===== config.mk =====
export PLATFORM = ihp-sg13g2
export DESIGN_NAME = wb_arbiter
export DESIGN_NICKNAME = d
export VERILOG_FILES = /design/src/rtl/wb_pkg.sv /design/src/rtl/wb_rr_pick.sv /design/src/rtl/wb_arbiter.sv
export SDC_FILE = /design/constraint.sdc
export NUM_CORES = 1
export LEC_CHECK = 0
export BUFFER_PORTS_ARGS = -buffer_cell sg13g2_buf_4
export CAP_MARGIN = 10
export CORE_UTILIZATION = 50
export DETAILED_ROUTE_END_ITERATION = 8
export GPL_TIMING_DRIVEN = 0
export PLACE_DENSITY = 0.78
export SLEW_MARGIN = 20
export SYNTH_ARGS = -nofsm -noshare
export SYNTH_HDL_FRONTEND = slang
export SYNTH_SLANG_ARGS = --single-unit

===== constraint.sdc =====
create_clock -name clk_i -period 0.95 [get_ports clk_i]
set_clock_uncertainty 0.05 [all_clocks]
set_input_delay 0.19 -clock clk_i [delete_from_list [all_inputs] [get_ports clk_i]]
set_output_delay 0.19 -clock clk_i [all_outputs]
set_load 0.01 [all_outputs]

===== src/rtl/wb_pkg.sv =====
`default_nettype none
// +--------------------------------------------------------------------------+
// | wb_pkg : bus widths, arbiter state encoding and request slot type        |
// | Rev 1.0                                                                  |
// +--------------------------------------------------------------------------+
package wb_pkg;

  localparam int WB_DATA_W = 8;
  localparam int WB_ADR_W  = 4;

  typedef enum logic [1:0] {
    StIdle    = 2'd0,
    StIssue   = 2'd1,
    StWaitAck = 2'd2
  } arb_state_e;

  typedef struct packed {
    logic                 we;
    logic [WB_ADR_W-1:0]  adr;
    logic [WB_DATA_W-1:0] dat;
  } wb_req_t;

endpackage
`default_nettype wire


===== src/rtl/wb_rr_pick.sv =====
`default_nettype none
// +--------------------------------------------------------------------------+
// | wb_rr_pick : first pending index at or after i_ptr, wrapping modulo N    |
// | Rev 1.0                                                                  |
// +--------------------------------------------------------------------------+
module wb_rr_pick #(
  parameter int N  = 2,
  parameter int GW = $clog2(N)
) (
  input  logic [N-1:0]  i_pending,
  input  logic [GW-1:0] i_ptr,
  output logic          o_valid,
  output logic [GW-1:0] o_grant
);

  logic [GW-1:0] w_idx;

  // Walk from the farthest offset down so the nearest pending index wins.
  always_comb begin
    o_valid = 1'b0;
    o_grant = '0;
    w_idx   = '0;
    for (int k = N - 1; k >= 0; k--) begin
      w_idx = GW'((32'(i_ptr) + 32'(k)) % 32'(N));
      if (i_pending[w_idx]) begin
        o_valid = 1'b1;
        o_grant = w_idx;
      end
    end
  end

endmodule
`default_nettype wire


===== src/rtl/wb_arbiter.sv =====
`default_nettype none
// +--------------------------------------------------------------------------+
// | wb_arbiter : round-robin sharing of one Wishbone peripheral bus          |
// | Rev 1.0                                                                  |
// +--------------------------------------------------------------------------+
module wb_arbiter
  import wb_pkg::*;
#(
  parameter int N_CTRL  = 2,
  parameter int TIMEOUT = 255
) (
  input  logic                          clk_i,
  input  logic                          rst_ni,
  input  logic [N_CTRL-1:0]             ctrl_stb_i,
  input  logic [N_CTRL-1:0]             ctrl_we_i,
  input  logic [N_CTRL*WB_ADR_W-1:0]    ctrl_adr_i,
  input  logic [N_CTRL*WB_DATA_W-1:0]   ctrl_dat_i,
  output logic [WB_DATA_W-1:0]          ctrl_dat_o,
  output logic [N_CTRL-1:0]             ctrl_ack_o,
  output logic [N_CTRL-1:0]             ctrl_err_o,
  output logic                          peri_stb_o,
  output logic                          peri_we_o,
  output logic [WB_ADR_W-1:0]           peri_adr_o,
  output logic [WB_DATA_W-1:0]          peri_dat_o,
  input  logic [WB_DATA_W-1:0]          peri_dat_i,
  input  logic                          peri_ack_i,
  output logic                          busy_o
);

  localparam int c_grant_w = $clog2(N_CTRL);
  localparam int c_cnt_w   = (TIMEOUT > 0) ? $clog2(TIMEOUT + 1) : 1;

  arb_state_e             r_state;
  arb_state_e             w_state_next;
  wb_req_t                r_slot [N_CTRL];
  wb_req_t                r_peri;
  logic [N_CTRL-1:0]      r_pending;
  logic [N_CTRL-1:0]      w_set;
  logic [N_CTRL-1:0]      w_clr;
  logic [c_grant_w-1:0]   r_ptr;
  logic [c_grant_w-1:0]   r_grant;
  logic [c_grant_w-1:0]   w_pick;
  logic                   w_pick_valid;
  logic [c_cnt_w-1:0]     r_cnt;
  logic                   w_timeout_hit;
  logic                   w_load;
  logic                   w_done_ack;
  logic                   w_done_to;
  logic [N_CTRL-1:0]      r_ack;
  logic [N_CTRL-1:0]      r_err;
  logic [WB_DATA_W-1:0]   r_dat;

  wb_rr_pick #(
    .N  (N_CTRL),
    .GW (c_grant_w)
  ) u_pick (
    .i_pending (r_pending),
    .i_ptr     (r_ptr),
    .o_valid   (w_pick_valid),
    .o_grant   (w_pick)
  );

  // A strobe only lands in a free slot; a strobe on a busy slot is an overrun.
  assign w_set = ctrl_stb_i & ~r_pending;

  generate
    if (TIMEOUT > 0) begin : g_timeout
      assign w_timeout_hit = ((32'(r_cnt) + 32'd1) == 32'(TIMEOUT));
    end else begin : g_no_timeout
      assign w_timeout_hit = 1'b0;
    end
  endgenerate

  always_ff @(posedge clk_i) begin
    if (!rst_ni) begin
      r_state <= StIdle;
    end else begin
      r_state <= w_state_next;
    end
  end

  always_comb begin
    w_state_next = r_state;
    w_load       = 1'b0;
    w_done_ack   = 1'b0;
    w_done_to    = 1'b0;
    w_clr        = '0;
    case (r_state)
      StIdle: begin
        if (w_pick_valid) begin
          w_load       = 1'b1;
          w_state_next = StIssue;
        end
      end
      StIssue, StWaitAck: begin
        if (peri_ack_i) begin
          w_done_ack = 1'b1;
        end else if ((r_state == StWaitAck) && w_timeout_hit) begin
          w_done_to = 1'b1;
        end else begin
          w_state_next = StWaitAck;
        end
        if (w_done_ack || w_done_to) begin
          w_state_next   = StIdle;
          w_clr[r_grant] = 1'b1;
        end
      end
      default: w_state_next = StIdle;
    endcase
  end

  always_ff @(posedge clk_i) begin
    for (int i = 0; i < N_CTRL; i++) begin
      if (!rst_ni) begin
        r_slot[i] <= '0;
      end else if (w_set[i]) begin
        r_slot[i] <= '{we:  ctrl_we_i[i],
                       adr: ctrl_adr_i[i*WB_ADR_W +: WB_ADR_W],
                       dat: ctrl_dat_i[i*WB_DATA_W +: WB_DATA_W]};
      end
    end
  end

  always_ff @(posedge clk_i) begin
    if (!rst_ni) begin
      r_pending <= '0;
      r_ptr     <= '0;
      r_grant   <= '0;
      r_cnt     <= '0;
      r_ack     <= '0;
      r_err     <= '0;
      r_dat     <= '0;
      r_peri    <= '0;
    end else begin
      r_pending <= (r_pending & ~w_clr) | w_set;
      r_ack     <= '0;
      r_err     <= ctrl_stb_i & r_pending;
      if (w_load) begin
        r_grant <= w_pick;
        r_peri  <= r_slot[w_pick];
        r_ptr   <= (32'(w_pick) == N_CTRL - 1) ? '0 : w_pick + c_grant_w'(1);
      end
      if (r_state == StIssue) begin
        r_cnt <= '0;
      end else if (r_state == StWaitAck) begin
        r_cnt <= r_cnt + c_cnt_w'(1);
      end
      if (w_done_ack) begin
        r_ack[r_grant] <= 1'b1;
        r_dat          <= peri_dat_i;
      end
      if (w_done_to) begin
        r_err[r_grant] <= 1'b1;
      end
    end
  end

  assign peri_stb_o = (r_state == StIssue);
  assign busy_o     = (r_state != StIdle);
  assign peri_we_o  = r_peri.we;
  assign peri_adr_o = r_peri.adr;
  assign peri_dat_o = r_peri.dat;
  assign ctrl_ack_o = r_ack;
  assign ctrl_err_o = r_err;
  assign ctrl_dat_o = r_dat;

endmodule
`default_nettype wire


==> results.md, run 1 <==
- Peak VDD IR: 8.20 mV
- Tot Pwr: 8.14 mW
- # Taps: 0
- Hold_sp: ctrl_dat_i[12]
- ANT cells: 0
- Syn-to-layout area delta: 51.9%
- Final-report hold violation count: 0
- IO Port Bufs: 64
- Core footprint: 10700 um2
- H-Tree Depth: 4
- RSZ-0062 raised after global routing: true
- DP Wirelength: 8510 um
- Final WS setup: -0.127 ns
- WP data required: 0.71 ns
- DR pass1 iterations: 4
- WP buf/inv: 3
- Clock Latency Late Sink: 0.33 ns
- Pwr dens: 958 nW/um2
- First-pass GRT wire length: 19300 um
- Overflow after GRT: 0
- Root Buffer Master: buf_4
- Worst EP arrival: 0.84 ns
- Critical path's top delay family: flip-flops
- Max-fanout violation count: 1
- Fmax: 0.928 GHz
- Gpl congestion: 0.495
- Crit path capture type: output pin
- Synth warnings: 1
- Critical path class: reg2out
- Vias per cell: 5.23
- Die Ht: 141 um
- Avg Inst Size Synth: 19.5 um2
- CP Max Fanout: 4
- Initial antenna violation count: 0
- DRC errors left: 0
- Iteration-0 DRC Markers: 201
- Final period utilization: 1.13
- Slew @ Worst Pin: 0.258 ns
- CTS max path bufs: 2
- CTS tree: built
- End of the worst register-to-register path: peri_adr_o[0]$_SDFFE_PN0P_
- Initial core utilization: 0.522
- Layout fillers: 392
- Routed wire length: 13000 um
- Post-synthesis cell count: 287
- Leakage power: 224 nW
- Final setup fails: 37
- Normalized max-slew margin: 0.897
- Worst setup SP type: flip-flop
- DIE AREA: 19800 um2
- Min-delay worst type: in2reg
- Detailed-route via count: 2675
- Hold slack: 0.0628 ns
- Nets: 537
- Netlist cell types: 29
- Most common cell after layout, fill and taps aside: tiehi
- I/O Pins: 66
- Tmin final: 1.08 ns
- Synth Cell Area: 5600 um2
- Worst path cell trace: buf_8, inv_8, nor2_2, buf_8
- Vias in the first global route: 2776
- Largest net degree at the start of global routing: 17
- FF-to-FF Start: r_state[0]$_SDFFE_PN0P_
- Most used cell, CP: buf_8
- DR top layer: Metal5
- Metal4 WL: 269 um
- Routed Antenna Nets: 0
- Synth Register Bits: 65
- Chip width: 141 um
- Max stage delay on crit path: 0.22 ns
- Status: complete, but fails checks
- Commonest cells after routing, fill and taps aside: tiehi, buf_4, dfrbpq_1, buf_1, buf_8
- Flop2flop setup slack: -0.11 ns
- WL Metal3: 5320 um
- Reg clk slew, reported paths: 0.03 ns
- Cells on worst reg2reg path: 7
- Max_cap viols: 0
- Final Max Tran Viols: 0
- Site row count: 27
- WL per Instance: 25.4 um
- Sequential area share after synthesis: 0.569
- Hold Path Depth: 3
- Violated checks: max-fanout violations, negative setup slack
- Total clock buffers created by CTS: 17
- Proportion of layout cells with a drive suffix above 1: 0.311
- Metal2 Wirelength: 7400 um
- All-layer global routing usage: 0.0908
- Slowest cell on crit path: dfrbpq_2
- Finished Core Util: 0.792
- Setup WS pre-CTS: -0.468 ns
- TNS Setup: -2.40 ns
- Sink Count: 65
- Hold EP: r_slot[1][4]$_SDFFCE_PN0P_
[where the power goes]
group | internal, mW | total (mW) | switching [mW]
combinational | 1.08 | 1.81 | 0.733
clock | 1.32 | 2.16 | 0.841
sequential | 4.04 | 4.17 | 0.129
total | 6.44 | 8.14 | 1.70
[cells by family (layout without fill, tap and decap cells)]
kind of cell           count (synthesis)  in the layout  synth area share
flip-flops                            65             65             0.569
AND/OR/NAND/NOR                      114            114             0.176
multiplexers                          27             27            0.0876
other                                  1             65           0.00130
AO/OA/AOI/OAI                         51             51            0.0972
XOR/XNOR                               6              6            0.0156
buffers and inverters                 23            183            0.0535
[what timing repair did]
item	CTS	global route
setup endpoints to repair	59	62
pin swaps	29	16
setup buffers	24	20
hold endpoints to repair	10	0
hold buffers	10	0
gates resized for setup	68	27
[flip-flops by register name, indices dropped and copies added, names as in the netlist]
register    count
r_grant         1
peri_dat_o      8
r_ptr           1
r_slot         26
r_state         2
ctrl_ack_o      2
r_pending       2
peri_we_o       1
ctrl_dat_o      8
peri_adr_o      4
ctrl_err_o      2
r_cnt           8
[routing by layer]
metal | vias to the layer above | track usage
Metal4 | 2 | 0.00282
Metal3 | 51 | 0.134
Metal5 | - | 0
Metal1 | 1409 | -
Metal2 | 1213 | 0.239
[per-stage QoR]
stage	cell area [um2]	instances
6_report	8500	511
5_1_grt	8500	511
4_1_cts	8240	494
3_5_place_dp	7110	432
3_3_place_gp	6990	415
2_1_floorplan	6060	351
[worst register-to-register path, stage by stage, from the launching register on]
cell and delay, ns:
dfrbpq_2 0.21, nor2_2 0.13, and3_1 0.18, buf_8 0.09
buf_16 0.07, buf_16 0.07, a22oi_1 0.07, a21oi_2 0.07
[synth_stat cells]
library cell / n / area (um2)
xnor2_1: 5 / 72.6
buf_4: 4 / 58.1
mux2_1: 27 / 490
nor4_1: 3 / 32.7
nor2b_1: 2 / 18.1
and3_2: 1 / 12.7
o21ai_1: 9 / 81.6
nand3_1: 16 / 145
a21oi_2: 9 / 131
buf_1: 10 / 72.6
and3_1: 3 / 38.1
buf_8: 2 / 47.2
nor2_1: 12 / 87.1
tiehi: 1 / 7.26
a21oi_1: 17 / 154
buf_16: 2 / 90.7
nand2b_1: 6 / 54.4
and2_1: 28 / 254
a22oi_1: 14 / 152
nor2_2: 1 / 10.9
dfrbpq_1: 65 / 3180
inv_1: 4 / 21.8
xor2_1: 1 / 14.5
or2_1: 1 / 9.07
buf_2: 1 / 9.07
nand2b_2: 2 / 29.0
nand2_1: 34 / 247
nor3_1: 5 / 45.4
a21o_1: 2 / 25.4
[cell type report]
| type | instances | area [um2] | area share |
|---|---|---|---|
| Sequential cell | 65 | 3200 | 0.376 |
| Multi-Input combinational cell | 198 | 2240 | 0.263 |
| Timing Repair Buffer | 131 | 1840 | 0.217 |
| Tie cell | 65 | 472 | 0.0555 |
| Clock buffer | 17 | 392 | 0.0461 |
| Buffer | 16 | 240 | 0.0282 |
| Clock inverter | 15 | 81.6 | 0.00961 |
| Inverter | 4 | 36.3 | 0.00427 |
[worst max path at each step]
stage                                  from                          to  depth (start not counted)
floorplan           r_state[0]$_SDFFE_PN0P_  peri_adr_o[0]$_SDFFE_PN0P_                          7
global placement                 peri_ack_i     r_pending[1]$_SDFF_PN0_                          5
detailed placement  r_pending[0]$_SDFF_PN0_  r_slot[0][5]$_SDFFCE_PN0P_                          7
CTS                 r_state[1]$_SDFFE_PN0P_                  peri_stb_o                          4
global route        r_state[0]$_SDFFE_PN0P_                  peri_stb_o                          4
finish              r_state[0]$_SDFFE_PN0P_                  peri_stb_o                          4
Note: power is estimated with default switching activity, not from simulation.
==> inputs of run 2 (changes only) <==
TNS_END_PERCENT = 5   (was unset)
==> run 2 against run 1 <==
Compared with the run above:
- the flow still finishes with violations (max-fanout violations, negative setup slack)
- worst setup slack better by 0.0012 ns
- critical path depth is the same
- wire length fell by 7.1%
- critical path type unchanged
- critical endpoint unchanged
- largest power group unchanged
==> results.md, run 2 (synthesis results as in run 1) <==
- First-pass GRT wire length: 18100 um (-6.2%)
- Commonest cells after routing, fill and taps aside: buf_4, tiehi, dfrbpq_1, buf_1, nand2_1
- Slew @ Worst Pin: 0.256 ns (-0.00251 ns)
- Start point of the critical path: r_state[0]$_SDFFE_PN0P_
- Sw frac: 0.202 (-0.00652)
- Setup WS pre-CTS: -0.468 ns (unchanged)
- Proportion of layout cells with a drive suffix above 1: 0.270 (-0.0408)
- Max FFs per register: 26 (unchanged)
- Hold_sp: ctrl_dat_i[12]
- Sink Count: 65 (unchanged)
- WP buf/inv: 3 (unchanged)
- Layout fillers: 420 (+7.1%)
- Syn-to-layout area delta: 46.1%
- Vias per cell: 5.25 (+0.37%)
- DP Wirelength: 8510 um (unchanged)
- Routed wire length: 12100 um (-7.1%)
- Detailed-route via count: 2585 (-3.4%)
- Leakage power: 236 nW (+5.3%)
- Reg clk slew, reported paths: 0.03 ns (about the same)
- Flop2flop setup slack: -0.09 ns (+0.02 ns)
- Violated checks: max-fanout violations, negative setup slack
- Final setup fails: 38 (+2.7%)
- I/O Pins: 66 (unchanged)
- FF-to-FF Start: r_state[0]$_SDFFE_PN0P_
- Tot Pwr: 7.92 mW (-2.8%)
- Max stage delay on crit path: 0.22 ns (about the same)
- Total clock buffers created by CTS: 17 (unchanged)
- Crit path capture type: output pin
- WL per Instance: 24.5 um (-3.5%)
- Site row count: 27 (unchanged)
- H-Tree Depth: 4 (unchanged)
- Tmin final: 1.08 ns (-0.00117 ns)
- Initial core utilization: 0.522 (unchanged)
- Chip width: 141 um (unchanged)
- Final Max Tran Viols: 0 (unchanged)
- Normalized max-slew margin: 0.898 (+0.00100)
- Iteration-0 DRC Markers: 195 (-3.0%)
- Critical path class: reg2out
- Worst EP arrival: 0.84 ns (about the same)
- End of the worst register-to-register path: peri_dat_o[1]$_SDFFE_PN0P_
- Max_cap viols: 0 (unchanged)
- Comb pwr share: 0.203 (-0.020)
- Status: complete, but fails checks
- Root Buffer Master: buf_4
- All-layer global routing usage: 0.0850 (-0.00583)
- Worst setup SP type: flip-flop
- Largest net degree at the start of global routing: 17 (unchanged)
- Overflow after GRT: 0 (unchanged)
- CP Max Fanout: 4 (unchanged)
- Pwr dens: 968 nW/um2 (+1.0%)
- Routed Antenna Nets: 0 (unchanged)
- Vias in the first global route: 2669 (-3.9%)
- NetSw: 1.60 mW (-5.9%)
- Largest reg by FF count: r_slot
- ANT cells: 0 (unchanged)
- Clock Latency Late Sink: 0.34 ns (about the same)
- Hold EP: r_slot[1][4]$_SDFFCE_PN0P_
- WP data required: 0.71 ns (about the same)
- Most used cell, CP: buf_8
- Nets: 518 (-3.5%)
- Peak VDD IR: 9.72 mV (+19%)
- # Taps: 0 (unchanged)
- Hold Path Depth: 3 (unchanged)
- Sequential share of power: 0.526 (+0.014)
- Final-report hold violation count: 0 (unchanged)
- RSZ-0062 raised after global routing: true
- Worst path cell trace: buf_8, inv_8, nor2_2, buf_8
- DIE AREA: 19800 um2 (unchanged)
- DRC errors left: 0 (unchanged)
- Most common cell after layout, fill and taps aside: buf_4
- Clock network fraction of total power: 0.271 (+0.006)
- Critical path's top delay family: flip-flops
- Die Ht: 141 um (unchanged)
- Gpl congestion: 0.495 (unchanged)
- CTS tree: built
- CTS max path bufs: 2 (unchanged)
- Final period utilization: 1.13 (-0.00123)
- IO Port Bufs: 64 (unchanged)
- Fmax: 0.929 GHz (+0.11%)
- Cells on worst reg2reg path: 7 (unchanged)
- Initial antenna violation count: 0 (unchanged)
- Pint: 6.31 mW (-2.0%)
- Max-fanout violation count: 1 (unchanged)
- Slowest cell on crit path: dfrbpq_2
- Final WS setup: -0.126 ns (+0.00117 ns)
- DR pass1 iterations: 4 (unchanged)
- Core footprint: 10700 um2 (unchanged)
- Min-delay worst type: in2reg
## run 2: metal layers
layer / vias up / global-route usage / share of wire / wire [um]
Metal5: - / 0 / 0.0012 / 14
Metal4: 2 / 0.00164 / 0.038 / 459
Metal3: 70 / 0.131 / 0.43 / 5190
Metal2: 1145 / 0.217 / 0.53 / 6410
Metal1: 1368 / - / - / -
## run 2: how the worst max path moves through the flow
stage / end / slack [ns] / depth (start not counted)
after floorplan: peri_adr_o[0]$_SDFFE_PN0P_ / -0.002 / 7
final: peri_stb_o / -0.13 / 4
after global routing: peri_stb_o / -0.19 / 4
after detailed placement: r_slot[0][5]$_SDFFCE_PN0P_ / -0.47 / 7
after global placement: r_pending[1]$_SDFF_PN0_ / -0.13 / 5
after CTS: peri_stb_o / -0.15 / 4
## run 2: repair_timing
item	4_1_cts	5_1_grt
hold buffers	10	0
endpoints found under the hold margin	10	0
endpoints found under the setup margin	59	60
pin swaps	9	18
setup buffers	12	9
gates resized for setup	46	17
## run 2: layout make-up
type | count | area (um2) | area share
tie cells | 65 | 472 | 0.0577
clock buffers | 17 | 392 | 0.0479
clock inverters | 15 | 81.6 | 0.00998
plain buffers | 17 | 247 | 0.0302
repair buffers | 111 | 1610 | 0.197
multi-input cells | 198 | 2150 | 0.263
inverters | 4 | 34.5 | 0.00422
flip-flops and latches | 65 | 3190 | 0.391
## run 2: stage by stage
stage,instance area (um2),cells,util,hold slack (ns),setup TNS [ns]
floorplan,6060,351,-,0.236,-0.0111
global placement,6990,415,0.652,0.238,-3.62
detailed placement,7110,432,0.663,0.241,-14.40
CTS,8040,484,0.750,0.0525,-1.59
global route,8180,492,0.762,0.0353,-4.47
finish,8180,492,0.762,0.0619,-1.74
## run 2: power by group through the flow
stage | clock [mW] | combinational (mW) | sequential (mW)
5_1_grt | 2.32 | 1.72 | 4.18
2_1_floorplan | 0 | 0.775 | 4.17
3_3_place_gp | 0 | 1.15 | 4.18
6_report | 2.15 | 1.61 | 4.16
4_1_cts | 2.17 | 1.49 | 4.16
3_5_place_dp | 0 | 1.23 | 4.19
## run 2: worst min-delay path, stage by stage
cell,delay (ns)
buf_4,0.06
mux2_1,0.10
and2_1,0.07
